### src/rtl/imem_responder_pkg.sv
// Shared types for the Y86 instruction-memory responder.
// FSM encoding, fetch-window sizing and a byte-lane helper.
package imem_pkg;

    localparam int INSTR_BYTES = 10;
    localparam int INSTR_W = 8 * INSTR_BYTES;
    localparam int CNT_W = 4;

    typedef enum logic [1:0] {
        S_IDLE  = 2'd0,
        S_FETCH = 2'd1,
        S_RESP  = 2'd2
    } state_e;

    // Bit offset of byte lane idx inside a [0:INSTR_W-1] window.
    function automatic logic [6:0] byte_lsb(
        input logic [CNT_W-1:0] idx
    );
        return {idx, 3'b000};
    endfunction

endpackage

### src/rtl/imem_responder_if.sv
// Fetch-side request/response bundle for imem_responder.
// master = fetch stage, slave = responder.
interface imem_responder_if
    import imem_pkg::*;
#(
    parameter int ADDR_W = 64
);

    logic              req_valid;
    logic              req_ready;
    logic [ADDR_W-1:0] req_pc;
    logic              rsp_valid;
    logic              rsp_ready;
    logic [0:INSTR_W-1] rsp_instr;
    logic              rsp_error;

    modport master (
        output req_valid,
        output req_pc,
        output rsp_ready,
        input  req_ready,
        input  rsp_valid,
        input  rsp_instr,
        input  rsp_error
    );

    modport slave (
        input  req_valid,
        input  req_pc,
        input  rsp_ready,
        output req_ready,
        output rsp_valid,
        output rsp_instr,
        output rsp_error
    );

endinterface

### src/rtl/imem_byte_ram.sv
// Single-port byte RAM, synchronous write-first read.
// Contents are not reset.
module imem_byte_ram #(
    parameter int DEPTH = 256,
    parameter int AW = $clog2(DEPTH)
) (
    input  logic          clk,
    input  logic          i_we,
    input  logic [AW-1:0] i_addr,
    input  logic [7:0]    i_wdata,
    output logic [7:0]    o_rdata
);

    logic [7:0] r_mem [DEPTH];

    always_ff @(posedge clk) begin
        if (i_we) begin
            r_mem[i_addr] <= i_wdata;
            o_rdata <= i_wdata;
        end else begin
            o_rdata <= r_mem[i_addr];
        end
    end

endmodule

### src/rtl/imem_responder.sv
// Y86 fetch responder: byte-serial 10-byte window read from a byte RAM.
// Define IMEM_WRAP_EN to wrap windows modulo MEM_BYTES (no error path).
module imem_responder
    import imem_pkg::*;
#(
    parameter int MEM_BYTES = 256,
    parameter int ADDR_W = 64
) (
    input  logic              clk,
    input  logic              rst_n,
    imem_responder_if.slave   bus,
    input  logic              wr_en,
    input  logic [ADDR_W-1:0] wr_addr,
    input  logic [7:0]        wr_data
);

    localparam int AW = $clog2(MEM_BYTES);
    localparam logic [CNT_W-1:0] LAST = CNT_W'(INSTR_BYTES - 1);

    state_e             r_state;
    logic               r_req_ready;
    logic               r_rsp_valid;
    logic               r_rsp_error;
    logic [0:INSTR_W-1] r_instr;
    logic [CNT_W-1:0]   r_cnt;
    logic [CNT_W-1:0]   r_idx;
    logic [AW-1:0]      r_pc;
    logic               r_pend;
    logic               r_all_issued;
    logic               r_oob;

    logic               w_oob;
    logic               w_issue;
    logic [AW-1:0]      w_rd_addr;
    logic [AW-1:0]      w_ram_addr;
    logic [7:0]         w_rdata;
    logic               w_unused;

`ifdef IMEM_WRAP_EN
    assign w_oob = 1'b0;
`else
    logic [ADDR_W:0] w_end;
    assign w_end = {1'b0, bus.req_pc}
                 + (ADDR_W+1)'(INSTR_BYTES);
    assign w_oob = w_end > (ADDR_W+1)'(MEM_BYTES);
`endif

    assign w_unused = ^{wr_addr[ADDR_W-1:AW],
                        bus.req_pc[ADDR_W-1:AW]};

    // Loader owns the port whenever it writes; fetch just waits.
    assign w_issue = (r_state == S_FETCH)
                   && !r_oob
                   && !r_all_issued
                   && !wr_en;

    assign w_rd_addr = r_pc + AW'(r_cnt);
    assign w_ram_addr = wr_en ? wr_addr[AW-1:0]
                              : w_rd_addr;

    imem_byte_ram #(
        .DEPTH (MEM_BYTES),
        .AW    (AW)
    ) u_ram (
        .clk     (clk),
        .i_we    (wr_en),
        .i_addr  (w_ram_addr),
        .i_wdata (wr_data),
        .o_rdata (w_rdata)
    );

    always_ff @(posedge clk or negedge rst_n) begin
        if (!rst_n) begin
            r_state      <= S_IDLE;
            r_req_ready  <= 1'b1;
            r_rsp_valid  <= 1'b0;
            r_rsp_error  <= 1'b0;
            r_instr      <= '0;
            r_cnt        <= '0;
            r_idx        <= '0;
            r_pc         <= '0;
            r_pend       <= 1'b0;
            r_all_issued <= 1'b0;
            r_oob        <= 1'b0;
        end else begin
            r_pend <= w_issue;
            if (w_issue) begin
                r_idx <= r_cnt;
                if (r_cnt == LAST) begin
                    r_all_issued <= 1'b1;
                end else begin
                    r_cnt <= r_cnt + 1'b1;
                end
            end
            unique case (r_state)
                S_IDLE: begin
                    if (bus.req_valid && r_req_ready) begin
                        r_pc         <= bus.req_pc[AW-1:0];
                        r_oob        <= w_oob;
                        r_cnt        <= '0;
                        r_all_issued <= 1'b0;
                        r_instr      <= '0;
                        r_rsp_error  <= 1'b0;
                        r_req_ready  <= 1'b0;
                        r_state      <= S_FETCH;
                    end
                end
                S_FETCH: begin
                    // Error windows skip the RAM and answer after a fixed settle cycle.
                    if (r_oob) begin
                        if (r_cnt == CNT_W'(1)) begin
                            r_rsp_valid <= 1'b1;
                            r_rsp_error <= 1'b1;
                            r_state     <= S_RESP;
                        end else begin
                            r_cnt <= r_cnt + 1'b1;
                        end
                    end else if (r_pend) begin
                        r_instr[byte_lsb(r_idx) +: 8] <= w_rdata;
                        if (r_idx == LAST) begin
                            r_rsp_valid <= 1'b1;
                            r_state     <= S_RESP;
                        end
                    end
                end
                S_RESP: begin
                    if (bus.rsp_ready) begin
                        r_rsp_valid <= 1'b0;
                        r_req_ready <= 1'b1;
                        r_state     <= S_IDLE;
                    end
                end
                default: begin
                    r_state <= S_IDLE;
                end
            endcase
        end
    end

    assign bus.req_ready = r_req_ready;
    assign bus.rsp_valid = r_rsp_valid;
    assign bus.rsp_instr = r_instr;
    assign bus.rsp_error = r_rsp_error;

endmodule

### src/flat_wrapper.sv
// flat-port wrapper written by rule: the top's interface ports become plain ports
module imem_responder_flat import imem_pkg::*;
#(
    parameter int MEM_BYTES = 256,
    parameter int ADDR_W = 64
)
  (clk, rst_n, wr_en, wr_addr, wr_data, bus_req_valid, bus_req_pc, bus_rsp_ready, bus_req_ready, bus_rsp_valid, bus_rsp_instr, bus_rsp_error);
  imem_responder_if #(.ADDR_W(ADDR_W)) bus_i ();
  input  logic clk;
  input  logic rst_n;
  input  logic wr_en;
  input  logic [ADDR_W-1:0] wr_addr;
  input  logic [7:0] wr_data;
  input wire logic [$bits(bus_i.req_valid)-1:0] bus_req_valid;
  input wire logic [$bits(bus_i.req_pc)-1:0] bus_req_pc;
  input wire logic [$bits(bus_i.rsp_ready)-1:0] bus_rsp_ready;
  output wire logic [$bits(bus_i.req_ready)-1:0] bus_req_ready;
  output wire logic [$bits(bus_i.rsp_valid)-1:0] bus_rsp_valid;
  output wire logic [$bits(bus_i.rsp_instr)-1:0] bus_rsp_instr;
  output wire logic [$bits(bus_i.rsp_error)-1:0] bus_rsp_error;
  assign bus_i.req_valid = bus_req_valid;
  assign bus_i.req_pc = bus_req_pc;
  assign bus_i.rsp_ready = bus_rsp_ready;
  assign bus_req_ready = bus_i.req_ready;
  assign bus_rsp_valid = bus_i.rsp_valid;
  assign bus_rsp_instr = bus_i.rsp_instr;
  assign bus_rsp_error = bus_i.rsp_error;
  imem_responder #(.MEM_BYTES(MEM_BYTES), .ADDR_W(ADDR_W)) u_core (.clk(clk), .rst_n(rst_n), .bus(bus_i), .wr_en(wr_en), .wr_addr(wr_addr), .wr_data(wr_data));
endmodule
### config.mk
export PLATFORM = ihp-sg13g2
export DESIGN_NAME = imem_responder_flat
export DESIGN_NICKNAME = d
export VERILOG_FILES = /design/src/rtl/imem_responder_pkg.sv /design/src/rtl/imem_responder_if.sv /design/src/rtl/imem_byte_ram.sv /design/src/rtl/imem_responder.sv /design/src/flat_wrapper.sv
export SDC_FILE = /design/constraint.sdc
export NUM_CORES = 2
export LEC_CHECK = 0
export CAP_MARGIN = 10
export CORE_ASPECT_RATIO = 0.7
export CORE_MARGIN = 20
export CORE_UTILIZATION = 55
export CTS_CLUSTER_SIZE = 4
export DETAILED_ROUTE_END_ITERATION = 8
export DONT_BUFFER_PORTS = 1
export PLACE_DENSITY = 0.75
export SETUP_SLACK_MARGIN = 0.05
export SLEW_MARGIN = 20
export SYNTH_ARGS = -nofsm -noshare
export SYNTH_HDL_FRONTEND = slang
export SYNTH_SLANG_ARGS = --single-unit
### constraint.sdc
create_clock -name clk -period 2.7 [get_ports clk]
set_clock_uncertainty 0.2 [all_clocks]
set_input_delay 0.405 -clock clk [delete_from_list [all_inputs] [get_ports clk]]
set_output_delay 0.405 -clock clk [all_outputs]
set_load 0.02 [all_outputs]
==> After elaboration in Yosys (flattened, before gate mapping) <==
Memories as Yosys holds them, arrays and structs flattened. A register that Yosys moved wholly into a read port is not among the register bits.
Cells that the tools add are included.
{ "op_classes": {"addsub": 4, "n_reduce_logical": 17, "muxes": 36, "n_eq_ne": 14, "n_shift": 2, "magnitude_cmp": 1, "bitwise_logic": 1} }
{ "op_table": {"columns": ["op", "count"], "rows": [
  ["two-way mux 80 bit", 3],
  ["case mux 80 bit (2 select lines)", 1],
  ["variable shift 81 x 9 -> 80 bit, first input constant", 1],
  ["variable part select 81 x 9 -> 80 bit", 1],
  ["bitwise mux 80 bit", 1],
  ["adder 64 x 4 -> 65 bit, second input constant", 1],
  ["> comparator 65 x 9 -> 1 bit, second input constant", 1],
  ["two-way mux 4 bit", 5],
  ["two-way mux 1 bit", 14],
  ["two-way mux 2 bit", 6],
  ["AND reduction 5 bit", 2],
  ["negator 8 -> 9 bit", 1],
  ["adder 8 x 4 -> 8 bit", 1],
  ["== test 4 bit, second input constant", 2],
  ["two-way mux 8 bit", 1],
  ["inverter 7 -> 8 bit", 1],
  ["case mux 4 bit (2 select lines)", 1],
  ["AND reduction 4 bit", 2],
  ["!= test 2 x 1 -> 1 bit, second input constant", 3],
  ["!= test 2 bit, second input constant", 3],
  ["case mux 1 bit (2 select lines)", 3],
  ["case mux 2 bit (3 select lines)", 1],
  ["nonzero test 2 bit", 3],
  ["adder 4 x 1 -> 4 bit, second input constant", 1],
  ["11 further kinds", 16]
]} }
{ "totals": {"inputBits": 141, "ramBits": 2048, "out_inout_bits": 83, "reg_bits": 104, "memories": 1} }
{ "memory_table": {"columns": ["memory", "words", "word_bits", "read_ports", "rd_clocked_by_memory_dff", "write_ports", "line_no", "text"], "rows": [
  ["u_core.u_ram.r_mem", 256, 8, 1, 1, 1, "imem_byte_ram.sv:14", "logic [7:0] r_mem [DEPTH];"]
]} }

==> Longest topological paths before layout <==
{ "depth": {"depth_word": 8, "ltp_mapped": 14, "ltp_nobuf": 8} }

==> Modules after synthesis <==
From an unflattened synthesis, not the netlist that was laid out.
{ "unflattened": {"hier_cells": 7057, "hier_area_um2": 190071.1} }
{ "modules_own_cells": {"columns": ["module", "cells_each", "area_per_inst_um2", "n_inst", "seq_area_each_um2"], "rows": [
  ["imem_byte_ram", 6316, 179110.4, 1, 100721.0],
  ["imem_responder", 741, 10960.6, 1, 5094.8]
]} }

==> Worst setup path before layout <==
OpenSTA, ideal clock, no wires.
{ "synth_timing": {"kind": "reg-to-reg", "from": "register u_core.r_cnt[0]", "to": "memory u_core.u_ram.r_mem[216][1]", "required_time_ps": 2382, "arrival_time_ps": 1704, "period_less_slack_ps": 2022, "path_stages_with_launch": 15, "path_slack_ps": 678, "cell_sequence": "dfrbpq_1 buf_16 a22oi_1 or2_2 buf_8 a221oi_1 o21ai_1 xnor2_1 buf_8 a21o_2 buf_16 buf_16 nand4_1 buf_8 mux2_1"} }
{ "synth_between": {"elab_chain_len": 2} }
{ "synth_rtl": {"columns": ["element", "line_no", "text"], "rows": [
  ["from (decl)", "imem_responder.sv:25", "logic [CNT_W-1:0] r_cnt;"],
  ["from (signal assigned)", "imem_responder.sv:92", "r_cnt <= r_cnt + 1'b1;"],
  ["from (signal assigned)", "imem_responder.sv:116", "r_cnt <= r_cnt + 1'b1;"],
  ["adder 8 x 4 -> 8 bit", "imem_responder.sv:57", "assign w_rd_addr = r_pc + AW'(r_cnt);"],
  ["two-way mux 8 bit", "imem_responder.sv:58", "assign w_ram_addr = wr_en ? wr_addr[AW-1:0]"],
  ["to (decl)", "imem_byte_ram.sv:14", null]
]} }
No other way between the ends.

==> summary.md <==
| Metric | Value |
|---|---|
| Fin Hold WS | -0.0530 ns |
| Metal2 wire length | 215,000 um |
| Sinks on Clock Net | 2,160 |
| WL per Instance | 44.6 um |
| Max stage delay on crit path | 0.30 ns |
| Root buffer cell | buf_16 |
| H-tree levels | 7 |
| Largest net degree at the start of global routing | ~260 |
| Die area | slightly below 0.4 sq mm |
| HPWL after DPL | between 300,000 and 400,000 um |
| Leak Pwr | roughly 8700 nW |
| # rows | roughly 130 |
| Critical path's slowest cell | nand2b_1 |
| Number of CTS-inserted buffers | a little under 700 |
| Gpl congestion | 0.576 |
| Distinct cells, synth | 39 |
| DR vias | 69.2k |
| Syn avg cell area | 25.5 sq um |
| N_taps | 0 |
| Area growth syn-to-layout | 27.0% |
| DP Area | between 0.2 and 0.25 sq mm |
| GR Layer Usage Metal3 | between 20% and 30% |
| Max Slew Vio Count | 0 |
| Status | complete, but fails checks |
| Hold Path Class | in2reg |
| Fmax | 371 MHz |
| Crit path DAT | 2.83 ns |
| Core area | about 0.34 sq mm |
| Design Area, Final | 0.242 sq mm |
| Initial DRC Count | 4,560 |
| Max-cap violations | 0 |
| Clock latency on the worst-skew pair | 0.48 ns |
| Cells after synthesis | between 7k and 8k |
| Top Ports | roughly 220 |
| Unrepaired setup endpoints after global routing | yes |
| Antenna Violating Nets Remaining | 0 |
| DRC Markers | 0 |
| Global-route wire length before repair | around 650,000 um |
| CP Class | reg2reg |
| DR pass1 iterations | 6 |
| GR Util Metal4 | 0.864% |
| # port buffers | 0 |
| Metal3 wire length | 228,000 um |
| Crit-path cells | buf_2 > buf_1 > nand2b_1 > buf_1 > a221oi_1 > nand2_1 > nand4_1 > buf_4 > o21ai_1 > buf_2 > a22oi_1 > buf_4 > buf_8 > o21ai_1 |
| Die width | roughly 740 um |
| Cell taking the most area after synthesis | dfrbpq_1 |
| Slew @ Worst Pin | a little under 0.9 ns |
| TritonCTS clock tree | built |
| Area contributors post-synth | dfrbpq_1 56%, mux2_1 21%, mux4_1 8.6% |
| CTS Buffer Depth | 4 |
| Period utilization | 99.8% |
| Area of the mapped netlist | 0.191 sq mm |
| Worst path required time | around 2.8 ns |
| Max-fanout violation count | 11 |
| Synth top area share | approximately 56% |
| Sequential area share after synthesis | 55.5% |
| WL final | ~470,000 um |
| Initial core utilization | between 50% and 60% |
| Yosys reg bits | 2,160 |
| Initial antenna violation count | 3 |
| Fin crit period | ~2.7 ns |
| Final hold vios | 50 |
| Total Routing Usage GR | between 10% and 20% |
| Crit. End Element | register |
| Metal2 track demand over resource | between 30% and 40% |
| CP Launch Type | register |
| Most used routing layer | Metal2 |
| Yosys Warn Count | 1 |
| Die height | approximately 530 um |
| Power consumption | 130 mW |
| Setup violators final | 0 |
| Pwr dens | about 540 mW/mm^2 |
| Wire length on Metal4 | about 21,000 um |
| Overflow after GRT | 0 |
| Failing checks | negative hold slack, max-fanout violations |
| Vias in the first global route | 72.8k |
| Nets | ~11k |
| Worst-path clk slew | about 0.020 ns |
| Worst-path maximum fanout | 8 |
| Rel. slew slack | 65.1% |
| Maximum VDD drop | around 16,000 uV |
| Proportion of layout cells with a drive suffix above 1 | 13.9% |
| Vias per inst | about 6.6 |
worst paths after layout:
check	slack [ns]	startpoint	cells past startpoint	endpoint
setup / recovery	0.004	register	14	u_core.bus.rsp_instr[14]
hold reg to reg	0.08	u_core.r_all_issued	1	u_core.r_pend
hold / removal	-0.05	wr_data[6]	1	u_core.u_ram.r_mem[103][6]
min in group asynchronous	0.48	rst_n	2	u_core.bus.rsp_instr[10]
max in group asynchronous	1.67	rst_n	2	u_core.r_pc[2]
setup reg to reg	0.004	register	14	u_core.bus.rsp_instr[14]
kinds of logic after synthesis:
family | Yosys count | share of synthesized area [%]
AO/OA/AOI/OAI | 545 | 3.00
XOR/XNOR | 23 | 0.175
buffers and inverters | 955 | 6.39
flip-flops | 2160 | 55.5
multiplexers | 2616 | 29.4
other | 1 | 0.00381
AND/OR/NAND/NOR | 1176 | 5.49
worst max-delay path: cells and delay by family, from the launching register on:
family	cells	cell delay, ns
buf+inv	7	1.02
flops	1	0.26
simple gates	3	0.57
compound gates	4	0.49
what timing repair did:
item,in CTS,in global routing
hold buffers,38,4
setup buffers,20,59
pin swaps,26,66
endpoints found under the setup margin,89,470
gates resized for setup,120,178
hold endpoints to repair,199,162
metrics by stage:
stage               setup WS [ns]  cells  hold WS (ns)  util (%)  setup TNS [ns]
finish                    0.00410  10500       -0.0530      70.6               0
global route              -0.0585  10500        0.0411      70.6          -0.426
CTS                        0.0385  10400        -0.296      70.0               0
detailed placement         -0.406   9577        0.0706      59.3          -17.30
global placement           -0.391   9577        0.0662      59.3          -15.33
floorplan                   0.678   9531        0.0621         -               0
synthesized netlist by cell type (all sizes together):
cell type  instances
mux4             430
xnor2             17
or3               11
inv               40
o21ai            250
nor4              57
nor2b             43
nand2b           154
or2               25
a22oi            112
nor2             153
and2              62
or4                5
and3               8
tiehi              1
a21o              50
mux2            2186
nor3              61
nand3             94
nand2            394
a21oi             65
buf              915
and4              12
nand3b             8
dfrbpq          2160
nand4             89
a221oi            68
xor2               6
cells in the final DEF (no fill, tap or decap), types with 111 or more instances in the layout:
| master | n |
|---|---|
| mux2_1 | 2178 |
| dfrbpq_1 | 2156 |
| tiehi | 2056 |
| buf_16 | 816 |
| buf_1 | 514 |
| mux4_1 | 430 |
| nand2_1 | 360 |
| buf_2 | 289 |
| o21ai_1 | 250 |
| nand2b_1 | 153 |
| nor2_1 | 138 |
| a22oi_1 | 112 |
| buf_8 | 111 |
state kept, by name, indices dropped and copies added (netlist names), named ones only:
register              count
u_core.u_ram.r_mem     2048
u_core.bus.rsp_instr     80
u_core.r_pc               8
u_core.r_cnt              4
u_core.r_idx              4
u_core.r_state            2
u_core.bus.req_ready      1
u_core.bus.rsp_error      1
u_core.bus.rsp_valid      1
u_core.r_all_issued       1
u_core.r_oob              1
u_core.r_pend             1
report_power, final:
group          switching, mW  total [mW]  internal [mW]
Clock                   14.7        56.2           41.6
Sequential              1.32        49.0           47.7
Combinational           11.4        24.4           13.0
Total                   27.4         130            102
per-layer routing:
layer	part of all wire, %	vias to the layer above
Metal4	4.6	188
Metal3	49	2362
Metal2	46	33500
Metal1	-	33100
Metal5	0.82	-
cell type report:
type	instances	area, sq um
inverter	40	225
tie	2056	14900
antenna	8	43.5
fill	12800	101000
multi-input combinational	4360	73000
timing repair buffer	1095	12900
clock buffer	777	35200
sequential	2160	106000
Power figures use the tool's default switching activity.
